--- config.mk ---
export PLATFORM = asap7
export DESIGN_NAME = store_align_unit_flat
export DESIGN_NICKNAME = d
export VERILOG_FILES = /design/src/rtl/store_pkg.sv /design/src/rtl/store_align_unit_if.sv /design/src/rtl/store_lane_shift.sv /design/src/rtl/store_align_unit.sv /design/src/flat_wrapper.sv
export SDC_FILE = /design/constraint.sdc
export NUM_CORES = 1
export LEC_CHECK = 0
export ABC_AREA = 1
export BUFFER_PORTS_ARGS = -buffer_cell BUFx4_ASAP7_75t_R
export CORE_ASPECT_RATIO = 1.75
export CORE_UTILIZATION = 61
export CORNER = TC
export DETAILED_ROUTE_END_ITERATION = 8
export PLACE_DENSITY = 0.94
export SLEW_MARGIN = 15
export SYNTH_ARGS = -nofsm -noshare
export SYNTH_HDL_FRONTEND = slang
export SYNTH_SLANG_ARGS = --single-unit
--- constraint.sdc ---
# times in ps, capacitances in fF
create_clock -name clk -period 726 [get_ports clk]
set_input_delay 0 -clock clk [delete_from_list [all_inputs] [get_ports clk]]
set_output_delay 0 -clock clk [all_outputs]
set_load 2 [all_outputs]
--- src/rtl/store_pkg.sv ---
// Shared definitions for the store alignment unit: funct3 size codes,
// FSM state encoding and the per-size base byte masks.
package store_pkg;

   localparam logic [2:0] SZ_BYTE = 3'b000;
   localparam logic [2:0] SZ_HALF = 3'b001;
   localparam logic [2:0] SZ_WORD = 3'b010;

   localparam logic [3:0] MASK_BYTE = 4'b0001;
   localparam logic [3:0] MASK_HALF = 4'b0011;
   localparam logic [3:0] MASK_WORD = 4'b1111;

   typedef enum logic [1:0] {IDLE, LO, HI} st_e;

   // Unknown encodings store a full word, same as SZ_WORD.
   function automatic logic [3:0] base_mask(input logic [2:0] size);
      case (size)
         SZ_BYTE: base_mask = MASK_BYTE;
         SZ_HALF: base_mask = MASK_HALF;
         SZ_WORD: base_mask = MASK_WORD;
         default: base_mask = MASK_WORD;
      endcase
   endfunction

   function automatic logic [31:0] byte_expand(input logic [3:0] mask);
      byte_expand = {{8{mask[3]}}, {8{mask[2]}}, {8{mask[1]}}, {8{mask[0]}}};
   endfunction

endpackage

--- src/rtl/store_align_unit_if.sv ---
// Request and memory-write handshake bundle of the store alignment unit.
// slave = the unit itself, master = the execute stage / memory environment.
interface store_align_unit_if #(
   parameter int ADDR_W = 32
);
   logic              req_valid;
   logic              req_ready;
   logic [ADDR_W-1:0] req_addr;
   logic [31:0]       req_wdata;
   logic [2:0]        req_size;
   logic              mem_valid;
   logic              mem_ready;
   logic [ADDR_W-1:0] mem_addr;
   logic [31:0]       mem_wdata;
   logic [3:0]        mem_wmask;
   logic              done;
   logic              misalign_err;

   modport slave (
      input  req_valid, req_addr, req_wdata, req_size, mem_ready,
      output req_ready, mem_valid, mem_addr, mem_wdata, mem_wmask, done, misalign_err
   );

   modport master (
      output req_valid, req_addr, req_wdata, req_size, mem_ready,
      input  req_ready, mem_valid, mem_addr, mem_wdata, mem_wmask, done, misalign_err
   );
endinterface

--- src/rtl/store_lane_shift.sv ---
// Combinational size decode and lane shift: spreads a store over a 64-bit
// window (two words) and reports whether the upper word is touched.
module store_lane_shift
   import store_pkg::*;
(
   input  logic [1:0]  off,
   input  logic [2:0]  size,
   input  logic [31:0] data,
   output logic [31:0] lo_data,
   output logic [31:0] hi_data,
   output logic [3:0]  lo_mask,
   output logic [3:0]  hi_mask,
   output logic        split
);
   logic [3:0]  base;
   logic [31:0] data_sz;
   logic [63:0] wide;
   logic [7:0]  mask8;

   always_comb begin
      base    = base_mask(size);
      data_sz = data & byte_expand(base);
      wide    = {32'b0, data_sz} << {off, 3'b000};
      mask8   = {4'b0, base} << off;
   end

   assign lo_data = wide[31:0];
   assign hi_data = wide[63:32];
   assign lo_mask = mask8[3:0];
   assign hi_mask = mask8[7:4];
   assign split   = |mask8[7:4];

endmodule

--- src/rtl/store_align_unit.sv ---
// Store alignment unit: turns a byte-addressed store into one or two
// word-aligned write beats. Build option: MISALIGN_TRAP_EN rejects splitting stores.
module store_align_unit
   import store_pkg::*;
#(
   parameter int ADDR_W = 32
) (
   input logic clk,
   input logic rst,
   store_align_unit_if.slave bus
);
   st_e state, state_nx;

   logic [31:0] lo_data, hi_data;
   logic [3:0]  lo_mask, hi_mask;
   logic        split, trap, latch;

   logic [31:0] hi_data_p0;
   logic [3:0]  hi_mask_p0;
   logic        split_p0;

   logic              valid_p1, valid_nx;
   logic [ADDR_W-1:0] addr_p1, addr_nx;
   logic [31:0]       wdata_p1, wdata_nx;
   logic [3:0]        wmask_p1, wmask_nx;
   logic              done_p1, done_nx;

   store_lane_shift u_shift (
      .off     (bus.req_addr[1:0]),
      .size    (bus.req_size),
      .data    (bus.req_wdata),
      .lo_data (lo_data),
      .hi_data (hi_data),
      .lo_mask (lo_mask),
      .hi_mask (hi_mask),
      .split   (split)
   );

`ifdef MISALIGN_TRAP_EN
   logic err_p1;
   assign trap = split;

   always_ff @(posedge clk or posedge rst) begin
      if (rst) err_p1 <= 1'b0;
      else     err_p1 <= (state == IDLE) && bus.req_valid && trap;
   end

   assign bus.misalign_err = err_p1;
`else
   assign trap             = 1'b0;
   assign bus.misalign_err = 1'b0;
`endif

   always_comb begin
      state_nx = state;
      valid_nx = valid_p1;
      addr_nx  = addr_p1;
      wdata_nx = wdata_p1;
      wmask_nx = wmask_p1;
      done_nx  = 1'b0;
      latch    = 1'b0;
      case (state)
         IDLE: begin
            if (bus.req_valid && !trap) begin
               latch    = 1'b1;
               state_nx = LO;
               valid_nx = 1'b1;
               addr_nx  = {bus.req_addr[ADDR_W-1:2], 2'b00};
               wdata_nx = lo_data;
               wmask_nx = lo_mask;
            end
         end
         LO: begin
            if (bus.mem_ready) begin
               if (split_p0) begin
                  state_nx = HI;
                  addr_nx  = addr_p1 + ADDR_W'(4);
                  wdata_nx = hi_data_p0;
                  wmask_nx = hi_mask_p0;
               end else begin
                  state_nx = IDLE;
                  valid_nx = 1'b0;
                  addr_nx  = '0;
                  wdata_nx = '0;
                  wmask_nx = '0;
                  done_nx  = 1'b1;
               end
            end
         end
         HI: begin
            if (bus.mem_ready) begin
               state_nx = IDLE;
               valid_nx = 1'b0;
               addr_nx  = '0;
               wdata_nx = '0;
               wmask_nx = '0;
               done_nx  = 1'b1;
            end
         end
         default: state_nx = IDLE;
      endcase
   end

   // p0: upper beat held while the lower beat drains
   always_ff @(posedge clk) begin
      if (latch) begin
         hi_data_p0 <= hi_data;
         hi_mask_p0 <= hi_mask;
      end
   end

   // p1: registered bus outputs and FSM state
   always_ff @(posedge clk or posedge rst) begin
      if (rst) begin
         state    <= IDLE;
         split_p0 <= 1'b0;
         valid_p1 <= 1'b0;
         addr_p1  <= '0;
         wdata_p1 <= '0;
         wmask_p1 <= '0;
         done_p1  <= 1'b0;
      end else begin
         state    <= state_nx;
         if (latch) split_p0 <= split;
         valid_p1 <= valid_nx;
         addr_p1  <= addr_nx;
         wdata_p1 <= wdata_nx;
         wmask_p1 <= wmask_nx;
         done_p1  <= done_nx;
      end
   end

   assign bus.req_ready = (state == IDLE);
   assign bus.mem_valid = valid_p1;
   assign bus.mem_addr  = addr_p1;
   assign bus.mem_wdata = wdata_p1;
   assign bus.mem_wmask = wmask_p1;
   assign bus.done      = done_p1;

endmodule

--- src/flat_wrapper.sv ---
// flat-port wrapper written by rule: the top's interface ports become plain ports
module store_align_unit_flat import store_pkg::*;
#(
   parameter int ADDR_W = 32
)
  (clk, rst, bus_req_valid, bus_req_addr, bus_req_wdata, bus_req_size, bus_mem_ready, bus_req_ready, bus_mem_valid, bus_mem_addr, bus_mem_wdata, bus_mem_wmask, bus_done, bus_misalign_err);
  store_align_unit_if #(.ADDR_W(ADDR_W)) bus_i ();
  input logic clk;
  input logic rst;
  input wire logic [$bits(bus_i.req_valid)-1:0] bus_req_valid;
  input wire logic [$bits(bus_i.req_addr)-1:0] bus_req_addr;
  input wire logic [$bits(bus_i.req_wdata)-1:0] bus_req_wdata;
  input wire logic [$bits(bus_i.req_size)-1:0] bus_req_size;
  input wire logic [$bits(bus_i.mem_ready)-1:0] bus_mem_ready;
  output wire logic [$bits(bus_i.req_ready)-1:0] bus_req_ready;
  output wire logic [$bits(bus_i.mem_valid)-1:0] bus_mem_valid;
  output wire logic [$bits(bus_i.mem_addr)-1:0] bus_mem_addr;
  output wire logic [$bits(bus_i.mem_wdata)-1:0] bus_mem_wdata;
  output wire logic [$bits(bus_i.mem_wmask)-1:0] bus_mem_wmask;
  output wire logic [$bits(bus_i.done)-1:0] bus_done;
  output wire logic [$bits(bus_i.misalign_err)-1:0] bus_misalign_err;
  assign bus_i.req_valid = bus_req_valid;
  assign bus_i.req_addr = bus_req_addr;
  assign bus_i.req_wdata = bus_req_wdata;
  assign bus_i.req_size = bus_req_size;
  assign bus_i.mem_ready = bus_mem_ready;
  assign bus_req_ready = bus_i.req_ready;
  assign bus_mem_valid = bus_i.mem_valid;
  assign bus_mem_addr = bus_i.mem_addr;
  assign bus_mem_wdata = bus_i.mem_wdata;
  assign bus_mem_wmask = bus_i.mem_wmask;
  assign bus_done = bus_i.done;
  assign bus_misalign_err = bus_i.misalign_err;
  store_align_unit #(.ADDR_W(ADDR_W)) u_core (.clk(clk), .rst(rst), .bus(bus_i));
endmodule
--- asap7_excerpts/config.mk ---
# Excerpt of asap7/config.mk
# A value set with ?= is a default, which the design's own settings replace.
export DONT_USE_CELLS          = *x1p*_ASAP7* *xp*_ASAP7*
export DONT_USE_CELLS          += SDF* ICG*
export IO_PLACER_H             ?= M4
export IO_PLACER_V             ?= M5
export PLACE_DENSITY ?= 0.60
export MIN_ROUTING_LAYER       ?= M2
export MIN_CLK_ROUTING_LAYER   ?= M4
export MAX_ROUTING_LAYER       ?= M7
--- asap7_excerpts/tech.lef ---
# Excerpt of asap7/lef/asap7_tech_1x_201209.lef
LAYER M1
  TYPE ROUTING ;
  DIRECTION VERTICAL ;
  PITCH 0.036 ;
  WIDTH 0.018 ;
END M1
LAYER M2
  TYPE ROUTING ;
  DIRECTION HORIZONTAL ;
  WIDTH 0.018 ;
  PITCH 0.045 0.036 ;
END M2
LAYER M3
  TYPE ROUTING ;
  DIRECTION VERTICAL ;
  PITCH 0.036 ;
  WIDTH 0.018 ;
END M3
LAYER M4
  TYPE ROUTING ;
  DIRECTION HORIZONTAL ;
  PITCH 0.048 ;
  WIDTH 0.024 ;
END M4
LAYER M5
  TYPE ROUTING ;
  DIRECTION VERTICAL ;
  PITCH 0.048 ;
  WIDTH 0.024 ;
END M5
LAYER M6
  TYPE ROUTING ;
  DIRECTION HORIZONTAL ;
  PITCH 0.064 ;
  WIDTH 0.032 ;
END M6
LAYER M7
  TYPE ROUTING ;
  DIRECTION VERTICAL ;
  PITCH 0.064 ;
  WIDTH 0.032 ;
  TYPE ROUTING ;
  DIRECTION VERTICAL ;
END M7
# Excerpt of asap7/lef/asap7sc7p5t_28_R_1x_220121a.lef
SITE asap7sc7p5t
  CLASS CORE ;
  SIZE 0.054 BY 0.270 ;
END asap7sc7p5t
--- asap7_excerpts/setRC.tcl ---
# Excerpt of asap7/setRC.tcl
# kohm/um and fF/um, for estimates until the routed wires are extracted.
set_layer_rc -layer M2 -resistance 4.62311E-02 -capacitance 1.84542E-01
set_layer_rc -layer M3 -resistance 3.63251E-02 -capacitance 1.53955E-01
set_layer_rc -layer M4 -resistance 2.03083E-02 -capacitance 1.89434E-01
set_layer_rc -layer M5 -resistance 1.93005E-02 -capacitance 1.71593E-01
set_layer_rc -layer M6 -resistance 1.18619E-02 -capacitance 1.76146E-01
set_layer_rc -layer M7 -resistance 1.25311E-02 -capacitance 1.47030E-01
set_wire_rc -signal -resistance 3.23151E-02 -capacitance 1.73323E-01
set_wire_rc -clock -resistance 5.13971E-02 -capacitance 1.44549E-01
--- asap7_excerpts/cells.lib ---
/* An excerpt, not the whole library; the values are those that the flow read. Cells: for some kinds
   of gate, the type with the most total area after synthesis of run 1. It also covers part of the
   worst setup path after synthesis of run 1. Some of that path's arcs have their delay table, with
   only the index points near the path's slews and loads. Of an arc's conditions, only those that
   set its delay on the path are kept. Units and nominal conditions, the same in each file, are
   given once. Everything else is left out. */
/* asap7/lib/NLDM/asap7sc7p5t_AO_RVT_TT_nldm_211120.lib.gz */
library (asap7sc7p5t_AO_RVT_TT_nldm_211120) {
  delay_model : table_lookup;
  capacitive_load_unit (1,ff);
  leakage_power_unit : "1pW";
  time_unit : "1ps";
  voltage_unit : "1V";
  input_threshold_pct_fall : 50;
  input_threshold_pct_rise : 50;
  nom_temperature : 25;
  nom_voltage : 0.7;
  output_threshold_pct_fall : 50;
  output_threshold_pct_rise : 50;
  slew_lower_threshold_pct_fall : 10;
  slew_lower_threshold_pct_rise : 10;
  slew_upper_threshold_pct_fall : 90;
  slew_upper_threshold_pct_rise : 90;
  operating_conditions (PVT_0P7V_25C) {
    process : 1;
    temperature : 25;
    voltage : 0.7;
  }
  lu_table_template (delay_template_7x7_x1) {
    variable_1 : input_net_transition;
    variable_2 : total_output_net_capacitance;
  }
  cell (AOI21x1_ASAP7_75t_R) {
    area : 0.11664;
    leakage_power () {
      value : 126.959;
    }
    pin (Y) {
      direction : output;
      function : "(!A1 * !B) + (!A2 * !B)";
      timing () {
        related_pin : "A2";
        timing_sense : negative_unate;
        timing_type : combinational;
        cell_rise (delay_template_7x7_x1) {
          index_1 ("20, 40, 80");
          index_2 ("0.36, 0.72, 1.44");
          values ( \
            "12.4691, 14.1163, 17.1697", \
            "15.6743, 17.6764, 21.3561", \
            "20.0445, 22.7222, 27.3163" \
          );
        }
      }
    }
    pin (A1) {
      direction : input;
      capacitance : 1.11252;
    }
    pin (A2) {
      direction : input;
      capacitance : 0.963289;
    }
    pin (B) {
      direction : input;
      capacitance : 1.13437;
    }
  }
}
/* asap7/lib/NLDM/asap7sc7p5t_INVBUF_RVT_TT_nldm_220122.lib.gz */
library (asap7sc7p5t_INVBUF_RVT_TT_nldm_211120) {
  lu_table_template (delay_template_7x7_x1) {
    variable_1 : input_net_transition;
    variable_2 : total_output_net_capacitance;
  }
  cell (BUFx3_ASAP7_75t_R) {
    area : 0.08748;
    pin (Y) {
      direction : output;
      function : "A";
      timing () {
        related_pin : "A";
        timing_sense : positive_unate;
        timing_type : combinational;
        cell_fall (delay_template_7x7_x1) {
          index_1 ("10, 20");
          index_2 ("2.88, 5.76, 11.52");
          values ( \
            "20.5664, 24.3236, 30.9962", \
            "24.2364, 27.9728, 34.4761" \
          );
        }
      }
    }
    pin (A) {
      direction : input;
      capacitance : 0.62959;
    }
  }
  cell (BUFx6f_ASAP7_75t_R) {
    area : 0.1458;
    pin (Y) {
      direction : output;
      function : "A";
      timing () {
        related_pin : "A";
        timing_sense : positive_unate;
        timing_type : combinational;
        cell_rise (delay_template_7x7_x1) {
          index_1 ("20, 40");
          index_2 ("2.88, 5.76, 11.52, 23.04");
          values ( \
            "19.7255, 22.1322, 26.3731, 34.3126", \
            "24.7103, 27.1907, 31.4782, 39.4574" \
          );
        }
      }
    }
    pin (A) {
      direction : input;
      capacitance : 1.20287;
    }
  }
  cell (INVx3_ASAP7_75t_R) {
    area : 0.0729;
    pin (Y) {
      direction : output;
      function : "!A";
      timing () {
        related_pin : "A";
        timing_sense : negative_unate;
        timing_type : combinational;
        cell_fall (delay_template_7x7_x1) {
          index_1 ("20, 40");
          index_2 ("5.76, 11.52");
          values ( \
            "14.9703, 21.4408", \
            "19.9901, 28.1584" \
          );
        }
      }
    }
    pin (A) {
      direction : input;
      capacitance : 1.76686;
    }
  }
}
/* asap7/lib/NLDM/asap7sc7p5t_OA_RVT_TT_nldm_211120.lib.gz */
library (asap7sc7p5t_OA_RVT_TT_nldm_211120) {
  lu_table_template (delay_template_7x7_x1) {
    variable_1 : input_net_transition;
    variable_2 : total_output_net_capacitance;
  }
  cell (OAI21x1_ASAP7_75t_R) {
    area : 0.11664;
    pin (Y) {
      direction : output;
      function : "(!A1 * !A2) + (!B)";
      timing () {
        related_pin : "B";
        timing_sense : negative_unate;
        timing_type : combinational;
        when : "(!A1 * A2)";
        cell_rise (delay_template_7x7_x1) {
          index_1 ("10, 20");
          index_2 ("0.72, 1.44");
          values ( \
            "7.60253, 9.22537", \
            "10.0604, 12.2765" \
          );
        }
      }
    }
    pin (A1) {
      direction : input;
      capacitance : 1.1124;
    }
    pin (A2) {
      direction : input;
      capacitance : 0.952497;
    }
    pin (B) {
      direction : input;
      capacitance : 1.25069;
    }
  }
}
/* asap7/lib/NLDM/asap7sc7p5t_SEQ_RVT_TT_nldm_220123.lib */
library (asap7sc7p5t_SEQ_RVT_TT_nldm_220123) {
  lu_table_template (delay_template_7x7) {
    variable_1 : input_net_transition;
    variable_2 : total_output_net_capacitance;
  }
  cell (DFFASRHQNx1_ASAP7_75t_R) {
    area : 0.37908;
    leakage_power () {
      value : 288.555;
    }
    pin (QN) {
      direction : output;
      function : "IQN";
      timing () {
        related_pin : "CLK";
        timing_sense : non_unate;
        timing_type : rising_edge;
        cell_rise (delay_template_7x7) {
          index_1 ("5, 10");
          index_2 ("2.88, 5.76");
          values ( \
            "65.0016, 79.1087", \
            "66.7304, 80.8384" \
          );
        }
      }
    }
    pin (CLK) {
      direction : input;
      capacitance : 0.462899;
    }
    pin (D) {
      direction : input;
      capacitance : 0.561679;
    }
    pin (RESETN) {
      direction : input;
      capacitance : 0.73979;
    }
    pin (SETN) {
      direction : input;
      capacitance : 1.07945;
    }
    ff (IQN,IQNN) {
      clear : "!SETN";
      clocked_on : "CLK";
      next_state : "!D";
      preset : "!RESETN";
    }
  }
}
/* asap7/lib/NLDM/asap7sc7p5t_SIMPLE_RVT_TT_nldm_211120.lib.gz */
library (asap7sc7p5t_SIMPLE_RVT_TT_nldm_211120) {
  lu_table_template (delay_template_7x7_x1) {
    variable_1 : input_net_transition;
    variable_2 : total_output_net_capacitance;
  }
  cell (NAND2x1_ASAP7_75t_R) {
    area : 0.08748;
    leakage_power () {
      value : 91.2355;
    }
    pin (Y) {
      direction : output;
      function : "(!A) + (!B)";
    }
    pin (A) {
      direction : input;
      capacitance : 0.990183;
    }
    pin (B) {
      direction : input;
      capacitance : 0.990331;
    }
  }
  cell (NAND2x2_ASAP7_75t_R) {
    area : 0.1458;
    pin (Y) {
      direction : output;
      function : "(!A) + (!B)";
      timing () {
        related_pin : "A";
        timing_sense : negative_unate;
        timing_type : combinational;
        cell_rise (delay_template_7x7_x1) {
          index_1 ("20, 40");
          index_2 ("2.88, 5.76, 11.52");
          values ( \
            "18.69, 24.5359, 36.0475", \
            "25.2834, 32.0861, 43.7188" \
          );
        }
      }
    }
    pin (A) {
      direction : input;
      capacitance : 1.92205;
    }
    pin (B) {
      direction : input;
      capacitance : 2.03952;
    }
  }
  cell (NOR2x1_ASAP7_75t_R) {
    area : 0.08748;
    leakage_power () {
      value : 82.0628;
    }
    pin (Y) {
      direction : output;
      function : "(!A * !B)";
    }
    pin (A) {
      direction : input;
      capacitance : 1.00136;
    }
    pin (B) {
      direction : input;
      capacitance : 1.01718;
    }
  }
}
* After elaboration in Yosys (flattened, before gate mapping)
Index checks and enable logic that the tools add are counted.
** Word-level totals
- Bits in registers :: 109
- Output and inout bits :: 72
- Word-level logic and storage cells :: 58
** Cells by class
- Add/sub/neg operators :: 1
- Equal/unequal tests :: 7
- Shift-type cells :: 2
- Multiplexer cells :: 31
- Bitwise operators :: 1
- Reduce and logical (&&, ||, !) cells :: 7
** Operators by type and width (count)
- 32-bit two-way mux :: 7
- 32-bit case mux with 3 select lines :: 2
- 32-bit by 5-bit left shift with 64-bit output :: 1
- 32-bit by 3-bit adder with 32-bit output, second input constant :: 1
- 32-bit bitwise AND :: 1
- 4-bit two-way mux :: 4
- 4-bit case mux with 3 select lines :: 1
- 1-bit two-way mux :: 9
- 2-bit two-way mux :: 4
- 2-bit inequality test, second input constant :: 4
- 4-bit case mux with 2 select lines :: 1
- 4-bit by 2-bit left shift with 8-bit output :: 1
- 2-bit case mux with 3 select lines :: 1
- 5-bit AND reduction :: 1
- 4-bit AND reduction :: 1
- 4-bit OR reduction :: 1
- 3-bit by 1-bit == test with 1-bit output, second input constant :: 1
- 3-bit zero test :: 1
- 1-bit case mux with 3 select lines :: 1
- 3-bit AND reduction :: 1
- 3-bit nonzero test :: 1
- 2-bit by 1-bit == test with 1-bit output, second input constant :: 1
- 2-bit == test, second input constant :: 1
- 2-bit zero test :: 1
- 1-bit case mux with 2 select lines :: 1

* Logic depth before layout (Yosys ltp)
Gate-level depths: netlist of run 1.
- Word-level depth :: 6
- Mapped depth :: 10
- Gate-level depth less buffers :: 8

* Cells and area by module
A second synthesis of run 1 with hierarchy kept.
** Unflattened totals
- Cell total of the unflattened synthesis :: 909
- Area total of the unflattened synthesis :: 108.067 um2
** By module, submodules not included
- store_align_unit :: instances 1, cells each 707, area each 88.413 um2, seq. area each 37.412 um2
- store_lane_shift :: instances 1, cells each 202, area each 19.654 um2, seq. area each 0.000 um2

* Least setup slack after synthesis of run 1
Ideal clock, no wire load.
- Kind :: reg2reg
- Start point :: reg u_core.state[0]
- End point :: reg u_core.addr_p1[8] (netlist: u_core.bus.mem_addr[8])
- Library setup time :: 24.2 ps
- Arrival :: 256.1 ps
- Data required time :: 701.8 ps
- Path slack :: 445.7 ps
- Cell stages (with the launch flop) :: 10
- Path buffers :: 2
- Clock period less this slack :: 280.3 ps
- Cells stage by stage :: DFFASRHQNx1 -> NAND2x1 -> NAND2x2 -> INVx3 -> AOI21x1 -> BUFx6f -> INVx4 -> BUFx3 -> AO21x1 -> OAI21x1
** Between the ends
- Cells in the longest elaborated chain, start to end :: 3
- Elaborated cells between the ends (all ways) :: 9
- Those cells by class :: eq/ne: 5; mux: 1; reduce/logical: 3
** Ends and longest elaborated chain
- start, declared :: RTL line store_align_unit.sv:12 : st_e state, state_nx;
- start signal, assigned :: RTL line store_align_unit.sv:123 : state <= state_nx;
- 2-bit == test, or another cell as far along :: RTL line store_align_unit.sv:62 : case (state)
- 2-bit inequality test (no source line) or 3-bit nonzero test (tied branches)
- 4-bit AND reduction (no source line)
- end signal, assigned :: RTL line store_align_unit.sv:126 : addr_p1 <= addr_nx;
- end, declared :: RTL line store_align_unit.sv:23 : logic [ADDR_W-1:0] addr_p1, addr_nx;
Parallel ways exist; a longest one is shown, timed or not.
A chain may end at the register's enable or synchronous reset.

* Final worst setup path of run 1
- Start point :: reg u_core.state[0]
- End point :: reg u_core.addr_p1[10] (netlist: u_core.bus.mem_addr[10])
Same word-level chain as after synthesis.

* Cells and area after synthesis of run 1, for the excerpt's cell types
** Cells by type
- DFFASRHQNx1 :: count 71, area of all instances 26.915 um2
- NAND2x1 :: count 88, area of all instances 7.698 um2
- AOI21x1 :: count 57, area of all instances 6.648 um2
- NOR2x1 :: count 62, area of all instances 5.424 um2
- OAI21x1 :: count 27, area of all instances 3.149 um2
- BUFx3 :: count 9, area of all instances 0.787 um2
- BUFx6f :: count 3, area of all instances 0.437 um2
- NAND2x2 :: count 2, area of all instances 0.292 um2
- INVx3 :: count 1, area of all instances 0.073 um2
- other types (23) :: count 417, area of all instances 41.188 um2
- all cells :: count 737, area of all instances 92.612 um2

* Worst setup path after synthesis of run 1, arc by arc
Ideal clock, no wire load.
** Start of the path
- Kind :: reg2reg
- Clock arrival at the launching flip-flop :: 0.0 ps
** Arc by arc
- DFFASRHQNx1 :: pins CLK -> QN, transitions rise -> rise, slew at the input 0.0 ps, output load 4.27 fF, cell delay 70.1 ps, output arrival 70.1 ps
- NAND2x1 :: pins B -> Y, transitions rise -> fall, slew at the input 50.9 ps, output load 3.46 fF, cell delay 27.1 ps, output arrival 97.2 ps
- NAND2x2 :: pins A -> Y, transitions fall -> rise, slew at the input 33.3 ps, output load 4.75 fF, cell delay 27.3 ps, output arrival 124.5 ps
- INVx3 :: pins A -> Y, transitions rise -> fall, slew at the input 32.1 ps, output load 6.07 fF, cell delay 18.4 ps, output arrival 142.9 ps
- AOI21x1 :: pins A2 -> Y, transitions fall -> rise, slew at the input 20.9 ps, output load 1.20 fF, cell delay 16.3 ps, output arrival 159.2 ps
- BUFx6f :: pins A -> Y, transitions rise -> rise, slew at the input 22.3 ps, output load 6.54 fF, cell delay 23.3 ps, output arrival 182.5 ps
- INVx4 :: pins A -> Y, transitions rise -> fall, slew at the input 14.1 ps, output load 5.33 fF, cell delay 10.8 ps, output arrival 193.3 ps
- BUFx3 :: pins A -> Y, transitions fall -> fall, slew at the input 12.3 ps, output load 7.72 fF, cell delay 27.4 ps, output arrival 220.7 ps
- AO21x1 :: pins A1 -> Y, transitions fall -> fall, slew at the input 21.7 ps, output load 1.25 fF, cell delay 27.1 ps, output arrival 247.9 ps
- OAI21x1 :: pins B -> Y, transitions fall -> rise, slew at the input 14.1 ps, output load 0.56 fF, cell delay 8.2 ps, output arrival 256.1 ps
** At the end point
- Arrival :: 256.1 ps
- Data required time :: 701.8 ps
- Path slack :: 445.7 ps

==> tab_implementation.tex, run 1 <==
\begin{tabular}{lr}
\hline
Metric & Value \\
\hline
\multicolumn{2}{l}{\textbf{CTS}} \\
Root buf cell & BUFx4\_ASAP7\_75t\_R \\
Clock tree from TritonCTS & done \\
Clock transition at path regs & 34 ps \\
Maximum number of buffers from clock root to sink & 2 \\
Level count of the clock H-tree & 3 \\
CTS Buf Count & 9 \\
TritonCTS sink count & 98 \\
Setup bufs post-CTS & 0 \\
Hold bufs inserted after CTS & 198 \\
Clock latency at the later pin of the worst-skew pair & 69 ps \\
\# resized after CTS & 0 \\
\multicolumn{2}{l}{\textbf{Worst setup path}} \\
Worst r2r src & u\_core.state[0] \\
List of cells traversed by the critical path & NAND2x1 -> NAND2x2 -> INVx3 -> AOI21x1 -> BUFx6f -> AOI21x1 -> BUFx2 -> AOI22x1 \\
Critical-path top delay cell & NAND2x2\_ASAP7\_75t\_R \\
Count of cells along the worst register-to-register path & 8 \\
Top fanout value on the critical path & 79 \\
Critical Path AT & 566 ps \\
FF-to-FF setup slack & 207 ps \\
Reg-to-Reg End & u\_core.bus.mem\_addr[10] \\
Endpoint required time on the critical path & 773 ps \\
Kind of end point of the critical path & register \\
Kind of start point of the critical path & register \\
Crit path kind & reg2reg \\
Cell mode on critical path & AOI21x1\_ASAP7\_75t\_R \\
Highest cell delay on the worst timing path & 88 ps \\
\multicolumn{2}{l}{\textbf{Logic synthesis}} \\
Mean area per synthesized cell & 0.126 um\^{}2 \\
Ranking of synthesized cells by instance count & INVx1\_ASAP7\_75t\_R, NAND2x1\_ASAP7\_75t\_R, DFFASRHQNx1\_ASAP7\_75t\_R \\
Synth Flop Type & DFFASRHQNx1\_ASAP7\_75t\_R \\
Most frequently used cell type in the post-synthesis netlist & INVx1\_ASAP7\_75t\_R \\
Area fraction of the dominant cell type after synthesis & 29.1\% \\
Largest cells by area after synthesis & DFFASRHQNx1\_ASAP7\_75t\_R, DFFHQNx1\_ASAP7\_75t\_R, NAND2x1\_ASAP7\_75t\_R, AOI21x1\_ASAP7\_75t\_R, NOR2x1\_ASAP7\_75t\_R \\
Warnings, synthesis & 1 \\
Proportion of synthesized chip area in sequential cells & 37.6\% \\
Cells after synthesis & 737 \\
Synthesized cell area & 92.6 um\^{}2 \\
Proportion of synthesized flip-flops having asynchronous set or reset & 72.4\% \\
Number of synthesized register bits & 98 \\
Yosys top cell by area & DFFASRHQNx1\_ASAP7\_75t\_R \\
Number of library cell types mapped by synthesis & 32 \\
\multicolumn{2}{l}{\textbf{Timing}} \\
Worst slew pin tran & 284 ps \\
Hold violation total from the final report & 0 \\
RSZ-0062 raised after global routing & false \\
Final worst path period share & 71.5\% \\
Setup Skew & 6.46 ps \\
Final max-slew violation count & 0 \\
Final setup violation count & 0 \\
Timing-limited maximum frequency & 1930 MHz \\
Max-slew headroom at the worst pin & 11.4\% \\
Setup TNS & 0 ps \\
Hold slack & 3.74 ps \\
Final Critical Period & 519 ps \\
\multicolumn{2}{l}{\textbf{Layout}} \\
Post-synthesis to final-layout area growth & 38.1\% \\
Number of nets in the finished design & 1194 \\
Diodes inserted & 0 \\
Fraction of final layout cells sized beyond drive strength 1 & 41.0\% \\
Post-layout instance area & 128 um\^{}2 \\
\multicolumn{2}{l}{\textbf{Hold path}} \\
Path type of the worst min-delay path & in2reg \\
Start point of the worst hold path & bus\_req\_wdata[4] \\
Endpoint, Worst Hold & u\_core.bus.mem\_wdata[28] \\
Hold Path Cell Cnt & 5 \\
\multicolumn{2}{l}{\textbf{Floorplanning}} \\
Starting density of the core & 61.6\% \\
Total die area & 207 um\^{}2 \\
Height of the die & 18.3 um \\
Placeable core region & 150 um\^{}2 \\
Site row count & 60 \\
Ports & 143 \\
Die span in x & 11.3 um \\
\multicolumn{2}{l}{\textbf{Place}} \\
Final estimated routing congestion in global placement & 0.566 \\
Area after detailed placement & 111 um\^{}2 \\
IO buf count & 139 \\
DPL Wire Length & 1710 um \\
\multicolumn{2}{l}{\textbf{Flow run}} \\
Maxcap violations & 0 \\
\multicolumn{2}{l}{\textbf{Global route}} \\
Total grt overflow & 0 \\
Number of global-route vias before repair & 8270 \\
Pin count of the biggest net entering global routing & 80 \\
Wire length of the first global-routing pass & 4170 um \\
Global-route usage over all layers & 16.0\% \\
\multicolumn{2}{l}{\textbf{Power}} \\
Maximum resistive drop on vdd & 3830 uV \\
Static leakage power & 93.9 nW \\
P per Cell Area & 8310 mW/mm\^{}2 \\
\multicolumn{2}{l}{\textbf{Route}} \\
TritonRoute pass-1 iters & 4 \\
Post-detailed-route via-to-cell ratio & 6.88 \\
Drt wl/cell & 2.17 um \\
Count of vias placed by the detailed router & 8583 \\
Number of DRC markers in iteration 0 & 174 \\
Final WL & 2710 um \\
Number of antenna-violating nets in the routed design & 0 \\
DRC Markers & 0 \\
\multicolumn{2}{l}{\textbf{Run status}} \\
Run status & finished clean \\
\hline
\end{tabular}
## kinds of logic after synthesis
| kind of cell | Yosys count | synth area share (%) |
|---|---|---|
| AO/OA/AOI/OAI | 234 | 29.3 |
| flip-flops | 98 | 37.6 |
| AND/OR/NAND/NOR | 246 | 23.8 |
| buffers and inverters | 157 | 9.23 |
| other | 2 | 0.0945 |
## worst max-delay path: cells and delay by family, from the launching register on
family	cells	cell delay, ps
buf+inv	3	120
simple gates	2	118
flops	1	83
compound gates	3	79
## state kept, by name, indices dropped and copies added, names as in the netlist
name / count
u_core.bus.done: 1
u_core.bus.mem_addr: 30
u_core.bus.mem_valid: 1
u_core.bus.mem_wdata: 32
u_core.bus.mem_wmask: 4
u_core.hi_data_p0: 24
u_core.hi_mask_p0: 3
u_core.split_p0: 1
u_core.state: 2
## placed cells by master (no fill, tap or decap), types with 4 or more instances in the layout
master,netlist,routed
OR4x1_ASAP7_75t_R,8,8
OAI22x1_ASAP7_75t_R,19,19
NOR2x1_ASAP7_75t_R,62,62
DFFHQNx1_ASAP7_75t_R,27,27
TIEHIx1_ASAP7_75t_R,1,71
BUFx4_ASAP7_75t_R,0,148
OR2x2_ASAP7_75t_R,8,8
AO22x1_ASAP7_75t_R,9,9
OR3x1_ASAP7_75t_R,12,12
DFFASRHQNx1_ASAP7_75t_R,71,71
AO32x1_ASAP7_75t_R,4,4
AOI22x1_ASAP7_75t_R,32,32
AND3x1_ASAP7_75t_R,21,21
OAI21x1_ASAP7_75t_R,27,27
INVx2_ASAP7_75t_R,4,5
INVx1_ASAP7_75t_R,110,109
AOI21x1_ASAP7_75t_R,57,57
AO21x1_ASAP7_75t_R,43,43
NAND2x1_ASAP7_75t_R,88,88
BUFx2_ASAP7_75t_R,29,201
AND2x2_ASAP7_75t_R,40,40
OA21x2_ASAP7_75t_R,38,38
## where the power goes
part	switching, W	leakage, nW	internal, W
clock network	0.0000654	2.09	0.0000299
registers	0.0000765	18.4	0.000274
logic	0.000320	73.4	0.000297
total	0.000462	93.9	0.000601
## through the flow
step / total power, W / setup slack (ps) / utilization [%] / instances
after floorplan: 0.000771 / 446 / - / 809
after global placement: 0.000901 / 294 / 73.5 / 1031
after detailed placement: 0.000909 / 291 / 73.5 / 1031
after CTS: 0.00104 / 279 / 84.9 / 1245
after global routing: 0.00109 / 246 / 85.0 / 1248
final: 0.00106 / 207 / 85.0 / 1248
## layout make-up
type | count | area, um^2
flip-flops and latches | 98 | 34.8
tie cells | 74 | 3.24
multi-input cells | 480 | 49.2
inverters | 116 | 5.22
clock buffers | 9 | 0.919
well taps | 120 | 3.50
clock inverters | 7 | 1.81
repair buffers | 344 | 29.2
fillers | 611 | 22.6
## how the worst max path moves through the flow
stage | start | to | slack [ps] | cells after the start
floorplan | u_core.state[0] | u_core.bus.mem_addr[8] | 446 | 9
detailed placement | u_core.state[0] | u_core.bus.mem_wmask[2] | 291 | 8
global placement | u_core.state[0] | u_core.bus.mem_wmask[2] | 294 | 8
global route | u_core.state[0] | u_core.bus.mem_addr[10] | 246 | 8
CTS | u_core.state[0] | u_core.bus.mem_addr[21] | 279 | 8
finish | u_core.state[0] | u_core.bus.mem_addr[10] | 207 | 8
## metal layers
layer	part of all wire [%]	global-route usage (%)	routed length [um]	up-vias
M1	-	-	-	3113
M2	25	28.5	677	4509
M3	58	37.6	1560	773
M4	10	3.55	276	186
M5	7.1	7.44	191	2
M6	0	0	0	0
M7	0	0	0	-
Power figures use the tool's default switching activity.
==> run 2: changes to the inputs <==
CORE_UTILIZATION = 57   (was 61)
PLACE_DENSITY = 0.89   (was 0.94)
clock period = 495 ps   (was 726 ps; I/O delays follow)
==> run 2 against run 1 <==
  * Critical path depth decreased by 2
  * Via count decreased by 3.5%
  * Worst setup slack got worse by 110 ps
  * Sequential share of layout area about the same
  * Global-route usage decreased by 1.7 points
  * Register-to-register slack got worse by 110 ps
  * Sequential cell count unchanged
  * Critical path type unchanged
==> tab_implementation.tex, run 2 (synthesis gave the netlist of run 1 again) <==
\begin{tabular}{lr}
\hline
Metric & Value \\
\hline
\multicolumn{2}{l}{\textbf{Floorplanning}} \\
Starting density of the core & 57.9\% (was 61.6\%) \\
Height of the die & 18.9 um (was 18.3 um) \\
Die span in x & 11.6 um (was 11.3 um) \\
Site row count & 62 (was 60) \\
Total die area & 219 um\^{}2 (was 207 um\^{}2) \\
Placeable core region & 160 um\^{}2 (was 150 um\^{}2) \\
Ports & 143 (unchanged) \\
\multicolumn{2}{l}{\textbf{Timing}} \\
Max-slew headroom at the worst pin & 35.4\% (was 11.4\%) \\
RSZ-0062 raised after global routing & false (unchanged) \\
Worst slew pin tran & 207 ps (was 284 ps) \\
Final Critical Period & 401 ps (was 519 ps) \\
Final worst path period share & 81.0\% (was 71.5\%) \\
Setup Skew & 5.70 ps (was 6.46 ps) \\
Hold violation total from the final report & 0 (unchanged) \\
Final max-slew violation count & 0 (unchanged) \\
Setup TNS & 0 ps (unchanged) \\
Final setup violation count & 0 (unchanged) \\
Timing-limited maximum frequency & 2490 MHz (was 1930 MHz) \\
\multicolumn{2}{l}{\textbf{Worst setup path}} \\
Kind of end point of the critical path & register (unchanged) \\
Kind of start point of the critical path & register (unchanged) \\
Crit path buffers/inverters & 2 (was 3) \\
Worst r2r src & u\_core.state[0] (unchanged) \\
Crit path kind & reg2reg (unchanged) \\
Cell mode on critical path & AOI21x1\_ASAP7\_75t\_R (unchanged) \\
Highest cell delay on the worst timing path & 85 ps (was 88 ps) \\
FF-to-FF setup slack & 94 ps (was 207 ps) \\
Delay-heaviest family, CP & buffers and inverters (unchanged) \\
Critical Path AT & 447 ps (was 566 ps) \\
Count of cells along the worst register-to-register path & 6 (was 8) \\
List of cells traversed by the critical path & AND3x1 -> AOI21x1 -> BUFx3 -> AOI21x1 -> BUFx2 -> AOI22x1 (was NAND2x1 -> NAND2x2 -> INVx3 -> AOI21x1 -> BUFx6f -> AOI21x1 -> BUFx2 -> AOI22x1) \\
Top fanout value on the critical path & 52 (was 79) \\
Reg-to-Reg End & u\_core.bus.mem\_addr[21] (was u\_core.bus.mem\_addr[10]) \\
Critical-path top delay cell & BUFx3\_ASAP7\_75t\_R (was NAND2x2\_ASAP7\_75t\_R) \\
Endpoint required time on the critical path & 541 ps (was 773 ps) \\
\multicolumn{2}{l}{\textbf{Layout}} \\
Post-Route Utilization & 79.8\% (was 85.0\%) \\
Number of fill cells in the layout & 758 (was 611) \\
Commonest cells after routing, fill and taps aside & BUFx2\_ASAP7\_75t\_R, BUFx4\_ASAP7\_75t\_R, INVx1\_ASAP7\_75t\_R, NAND2x1\_ASAP7\_75t\_R (unchanged) \\
Most frequent standard cell in the layout excluding fill and tap cells & BUFx2\_ASAP7\_75t\_R (unchanged) \\
Fraction of final layout cells sized beyond drive strength 1 & 41.0\% (about the same) \\
Number of flip-flops in the largest register & 32 (unchanged) \\
Post-synthesis to final-layout area growth & 37.9\% (was 38.1\%) \\
Number of nets in the finished design & 1195 (was 1194) \\
Diodes inserted & 0 (unchanged) \\
\multicolumn{2}{l}{\textbf{CTS}} \\
Setup bufs post-CTS & 0 (unchanged) \\
CTS Buf Count & 9 (unchanged) \\
Clock latency at the later pin of the worst-skew pair & 69 ps (about the same) \\
Clock transition at path regs & 33 ps (was 34 ps) \\
\# resized after CTS & 0 (unchanged) \\
Root buf cell & BUFx4\_ASAP7\_75t\_R (unchanged) \\
TritonCTS sink count & 98 (unchanged) \\
Level count of the clock H-tree & 3 (unchanged) \\
Maximum number of buffers from clock root to sink & 2 (unchanged) \\
Clock tree from TritonCTS & done (unchanged) \\
\multicolumn{2}{l}{\textbf{Global route}} \\
Number of global-route vias before repair & 7949 (was 8270) \\
Wire length of the first global-routing pass & 3990 um (was 4170 um) \\
Global-route usage over all layers & 14.3\% (was 16.0\%) \\
Pin count of the biggest net entering global routing & 53 (was 80) \\
Total grt overflow & 0 (unchanged) \\
\multicolumn{2}{l}{\textbf{Place}} \\
DPL Wire Length & 1760 um (was 1710 um) \\
IO buf count & 139 (unchanged) \\
Final estimated routing congestion in global placement & 0.543 (was 0.566) \\
\multicolumn{2}{l}{\textbf{Route}} \\
Wl on M2 & 710 um (was 677 um) \\
Routed wl M4 & 214 um (was 276 um) \\
Drt wl/cell & 2.05 um (was 2.17 um) \\
Number of DRC markers in iteration 0 & 133 (was 174) \\
TritonRoute pass-1 iters & 4 (unchanged) \\
Final WL & 2570 um (was 2710 um) \\
Count of vias placed by the detailed router & 8283 (was 8583) \\
Number of antenna-violating nets in the routed design & 0 (unchanged) \\
Post-detailed-route via-to-cell ratio & 6.61 (was 6.88) \\
DRC Markers & 0 (unchanged) \\
Detail Route M3 WL & 1500 um (was 1560 um) \\
\multicolumn{2}{l}{\textbf{Power}} \\
Static leakage power & 94.4 nW (was 93.9 nW) \\
Maximum resistive drop on vdd & 6450 uV (was 3830 uV) \\
P per Cell Area & 12200 mW/mm\^{}2 (was 8310 mW/mm\^{}2) \\
\multicolumn{2}{l}{\textbf{Run status}} \\
Run status & finished clean (unchanged) \\
\multicolumn{2}{l}{\textbf{Flow run}} \\
Maxcap violations & 0 (unchanged) \\
\multicolumn{2}{l}{\textbf{Hold path}} \\
Start point of the worst hold path & bus\_req\_wdata[2] (was bus\_req\_wdata[4]) \\
Hold Path Cell Cnt & 5 (unchanged) \\
Path type of the worst min-delay path & in2reg (unchanged) \\
Endpoint, Worst Hold & u\_core.bus.mem\_wdata[26] (was u\_core.bus.mem\_wdata[28]) \\
\hline
\end{tabular}
==> run 2: cell types whose count changed in the layout (fill, tap and decap cells not counted) <==
cell,previous run,this run
BUFx2_ASAP7_75t_R,201,198
BUFx4f_ASAP7_75t_R,0,1
INVx6_ASAP7_75t_R,0,1
CKINVDCx6p67_ASAP7_75t_R,1,0
CKINVDCx8_ASAP7_75t_R,1,0
INVx5_ASAP7_75t_R,1,0
BUFx6f_ASAP7_75t_R,1,0
BUFx24_ASAP7_75t_R,0,1
BUFx3_ASAP7_75t_R,3,8
INVx3_ASAP7_75t_R,2,3
CKINVDCx5p33_ASAP7_75t_R,3,2
==> run 2: report_power, final <==
| group | total (W) | switching [W] | leakage [nW] | internal (W) |
|---|---|---|---|---|
| Sequential | 0.000512 | 0.000110 | 18.4 | 0.000402 |
| Clock | 0.000151 | 0.0000882 | 2.52 | 0.0000629 |
| Combinational | 0.000896 | 0.000463 | 73.6 | 0.000433 |
==> run 2: worst max path at each step <==
stage	from	end	cells after the start
2_1_floorplan	u_core.state[0]	u_core.bus.mem_addr[8]	9
3_3_place_gp	u_core.state[1]	u_core.bus.mem_addr[22]	5
3_5_place_dp	u_core.state[1]	u_core.bus.mem_addr[19]	5
4_1_cts	u_core.state[0]	u_core.bus.mem_addr[25]	6
5_1_grt	u_core.state[0]	u_core.bus.mem_addr[21]	6
6_report	u_core.state[0]	u_core.bus.mem_addr[21]	6
==> run 2: area by class of cell <==
class | instances | area, um^2 | area share [%]
clock buffers | 11 | 1.47 | 1.15
flip-flops and latches | 98 | 34.8 | 27.2
clock inverters | 5 | 0.904 | 0.708
tie cells | 74 | 3.24 | 2.53
well taps | 124 | 3.62 | 2.83
multi-input cells | 480 | 49.2 | 38.5
repair buffers | 345 | 29.3 | 23.0
inverters | 116 | 5.22 | 4.09
==> run 2: metal layers <==
layer  up-vias  track usage, %  part of all wire (%)
M7           -               0                     0
M6           0               0                     0
M5           0            5.65                   5.6
M4         135            2.76                   8.3
M3         613            34.8                    58
M2        4420            25.2                    28
M1        3115               -                     -
==> run 2: worst reg2reg max path, stage delays in order (launching register included) <==
cell and delay [ps]:
DFFASRHQNx1_ASAP7_75t_R 84, AND3x1_ASAP7_75t_R 65, AOI21x1_ASAP7_75t_R 48, BUFx3_ASAP7_75t_R 85
AOI21x1_ASAP7_75t_R 57, BUFx2_ASAP7_75t_R 29, AOI22x1_ASAP7_75t_R 13
==> run 2: timing repair <==
| action | 4_1_cts | 5_1_grt |
|---|---|---|
| hold buffers | 196 | 2 |
| endpoints found under the hold margin | 135 | 2 |
| setup endpoints to repair | 0 | 0 |
==> run 2: through the flow <==
stage	std cells	hold WS [ps]	cell area [um^2]	total power, W	setup WS, ps
final	1253	0.682	128	0.00156	93.9
after global routing	1253	0.571	128	0.00161	83.4
after CTS	1251	0.0752	128	0.00155	111
after floorplan	809	7.08	95.8	0.00113	215
after global placement	1039	33.7	111	0.00133	127
after detailed placement	1039	33.9	111	0.00134	122
==> run 3: changes to the inputs <==
CORE_UTILIZATION = 51   (was 57)
PLACE_DENSITY = 0.85   (was 0.89)
clock period = 344 ps   (was 495 ps; I/O delays follow)
==> run 3 against run 2 <==
  * Clock skew down 0.22 ps
  * Cell count up 0.96%
  * Worst hold slack better by 1.9 ps
  * Worst setup slack worse by 89 ps
  * Global-route usage down 1.3 points
  * Largest power group unchanged
  * Critical path type unchanged
  * Sequential cell count unchanged
  * Sequential share of layout area down 0.099 points
  * Count of clock-buffer cells in the layout up 1
  * Design area up 0.37%
  * Die area up 10%
  * Core utilization down 7.9 points
==> tab_implementation.tex, run 3 (synthesis gave the netlist of run 1 again) <==
\begin{tabular}{lr}
\hline
Metric & Value \\
\hline
\multicolumn{2}{l}{\textbf{Place}} \\
Final estimated routing congestion in global placement & 0.540 (was 0.543) \\
IO buf count & 139 (unchanged) \\
DPL Wire Length & 1820 um (was 1760 um) \\
\multicolumn{2}{l}{\textbf{Layout}} \\
Number of flip-flops in the largest register & 32 (unchanged) \\
Commonest cells after routing, fill and taps aside & BUFx2\_ASAP7\_75t\_R, BUFx4\_ASAP7\_75t\_R, INVx1\_ASAP7\_75t\_R, NAND2x1\_ASAP7\_75t\_R (unchanged) \\
Fraction of final layout cells sized beyond drive strength 1 & 41.3\% (was 41.0\%) \\
Area used by multi-input combinational logic & 49.2 um\^{}2 (unchanged) \\
Number of nets in the finished design & 1201 (was 1195) \\
Most frequent standard cell in the layout excluding fill and tap cells & BUFx2\_ASAP7\_75t\_R (unchanged) \\
Total area of sequential cells & 34.8 um\^{}2 (unchanged) \\
Number of fill cells in the layout & 896 (was 758) \\
Post-synthesis to final-layout area growth & 38.4\% (was 37.9\%) \\
Diodes inserted & 0 (unchanged) \\
\multicolumn{2}{l}{\textbf{Global route}} \\
Wire length of the first global-routing pass & 4000 um (was 3990 um) \\
Number of global-route vias before repair & 7914 (was 7949) \\
Pin count of the biggest net entering global routing & 58 (was 53) \\
Total grt overflow & 0 (unchanged) \\
Global-route usage over all layers & 12.9\% (was 14.3\%) \\
\multicolumn{2}{l}{\textbf{Worst setup path}} \\
Count of cells along the worst register-to-register path & 8 (was 6) \\
Kind of start point of the critical path & register (unchanged) \\
Top fanout value on the critical path & 57 (was 52) \\
Endpoint required time on the critical path & 391 ps (was 541 ps) \\
Critical Path AT & 386 ps (was 447 ps) \\
Kind of end point of the critical path & register (unchanged) \\
Crit path kind & reg2reg (unchanged) \\
\multicolumn{2}{l}{\textbf{Route}} \\
Number of DRC markers in iteration 0 & 117 (was 133) \\
Count of vias placed by the detailed router & 8221 (was 8283) \\
Drt wl/cell & 2.03 um (was 2.05 um) \\
Number of antenna-violating nets in the routed design & 0 (unchanged) \\
Wl on M2 & 716 um (was 710 um) \\
Post-detailed-route via-to-cell ratio & 6.50 (was 6.61) \\
DRC Markers & 0 (unchanged) \\
TritonRoute pass-1 iters & 3 (was 4) \\
Highest metal used & M5 (unchanged) \\
Final WL & 2560 um (was 2570 um) \\
Routed wl M4 & 221 um (was 214 um) \\
Detail Route M3 WL & 1490 um (was 1500 um) \\
\multicolumn{2}{l}{\textbf{Floorplanning}} \\
Ports & 143 (unchanged) \\
Die span in x & 12.2 um (was 11.6 um) \\
Site row count & 65 (was 62) \\
Placeable core region & 178 um\^{}2 (was 160 um\^{}2) \\
Height of the die & 19.8 um (was 18.9 um) \\
Total die area & 242 um\^{}2 (was 219 um\^{}2) \\
Starting density of the core & 52.0\% (was 57.9\%) \\
\multicolumn{2}{l}{\textbf{Power}} \\
Maximum resistive drop on vdd & 6500 uV (was 6450 uV) \\
Total power consumption of the routed design & 0.00225 W (was 0.00156 W) \\
Static leakage power & 95.6 nW (was 94.4 nW) \\
P per Cell Area & 17500 mW/mm\^{}2 (was 12200 mW/mm\^{}2) \\
\multicolumn{2}{l}{\textbf{Hold path}} \\
Hold Path Cell Cnt & 5 (unchanged) \\
Path type of the worst min-delay path & in2reg (unchanged) \\
\multicolumn{2}{l}{\textbf{Timing}} \\
Setup TNS & 0 ps (unchanged) \\
Setup Skew & 5.48 ps (was 5.70 ps) \\
Max-slew headroom at the worst pin & 53.3\% (was 35.4\%) \\
Timing-limited maximum frequency & 2950 MHz (was 2490 MHz) \\
Final worst path period share & 98.7\% (was 81.0\%) \\
Hold violation total from the final report & 0 (unchanged) \\
Final max-slew violation count & 0 (unchanged) \\
RSZ-0062 raised after global routing & false (unchanged) \\
Final Critical Period & 340 ps (was 401 ps) \\
Final setup violation count & 0 (unchanged) \\
Worst slew pin tran & 150 ps (was 207 ps) \\
\multicolumn{2}{l}{\textbf{CTS}} \\
Clock latency at the later pin of the worst-skew pair & 68 ps (was 69 ps) \\
Maximum number of buffers from clock root to sink & 2 (unchanged) \\
Clock tree from TritonCTS & done (unchanged) \\
TritonCTS sink count & 98 (unchanged) \\
Clock transition at path regs & 32 ps (was 33 ps) \\
Root buf cell & BUFx4\_ASAP7\_75t\_R (unchanged) \\
Level count of the clock H-tree & 3 (unchanged) \\
CTS Buf Count & 9 (unchanged) \\
Setup bufs post-CTS & 0 (unchanged) \\
\multicolumn{2}{l}{\textbf{Run status}} \\
Run status & finished clean (unchanged) \\
\multicolumn{2}{l}{\textbf{Flow run}} \\
Maxcap violations & 0 (unchanged) \\
\hline
\end{tabular}
==> run 3: routing by layer <==
metal	global-route usage, %	up-vias
M4	2.77	104
M6	0	0
M2	22.9	4436
M1	-	3127
M7	0	-
M5	4.74	0
M3	31.5	554
==> run 3: metrics by stage <==
stage / std cells / hold WS (ps) / setup slack (ps) / utilization [%] / instance area, um^2
final: 1265 / 2.54 / 4.45 / 72.0 / 128
after detailed placement: 1053 / 33.9 / 25.9 / 62.8 / 112
after global routing: 1265 / 0.962 / 3.04 / 72.0 / 128
after floorplan: 809 / 7.08 / 63.7 / - / 95.8
after global placement: 1053 / 33.5 / 32.6 / 62.8 / 112
after CTS: 1264 / 0.849 / 8.83 / 71.9 / 128
==> run 3: path summary, 6_finish.rpt <==
| check | from | endpoint | slack (ps) |
|---|---|---|---|
| worst max-delay path | u_core.state[0] | u_core.bus.mem_addr[21] | 4 |
| worst min-delay path | bus_req_wdata[28] | u_core.hi_data_p0[12] | 3 |
| worst max register to register | u_core.state[0] | u_core.bus.mem_addr[21] | 4 |
| worst min register to register | u_core.hi_data_p0[9] | u_core.hi_data_p0[9] | 53 |
| max in group asynchronous | rst | u_core.bus.mem_wdata[14] | 218 |
| min in group asynchronous | rst | u_core.bus.mem_valid | 17 |
==> run 3: final cells by class <==
type	count	share of cell area (%)
sequential	98	27.1
clock inverter	4	0.307
inverter	116	4.07
clock buffer	12	1.21
timing repair buffer	351	23.4
tap	130	2.96
tie	74	2.52
multi-input combinational	480	38.4
==> run 3: report_power, final <==
part / switching [W] / leakage [nW] / internal, W / total, W
clock network: 0.000123 / 2.48 / 0.0000914 / 0.000214
registers: 0.000156 / 18.4 / 0.000579 / 0.000735
logic: 0.000669 / 74.8 / 0.000629 / 0.00130
==> run 3: worst max-delay path, stage by stage, from the launching register on <==
cell and delay (ps):
DFFASRHQNx1_ASAP7_75t_R 83, NAND2x1_ASAP7_75t_R 30, NAND2x2_ASAP7_75t_R 27, INVx3_ASAP7_75t_R 19, AOI21x1_ASAP7_75t_R 30, BUFx10_ASAP7_75t_R 44
AOI21x1_ASAP7_75t_R 20, BUFx2_ASAP7_75t_R 26, AOI22x1_ASAP7_75t_R 13
==> run 3: what timing repair did <==
action	in CTS	in global routing
endpoints found under the hold margin	122	1
endpoints found under the setup margin	0	13
hold buffers	195	1
gates resized for setup	0	2
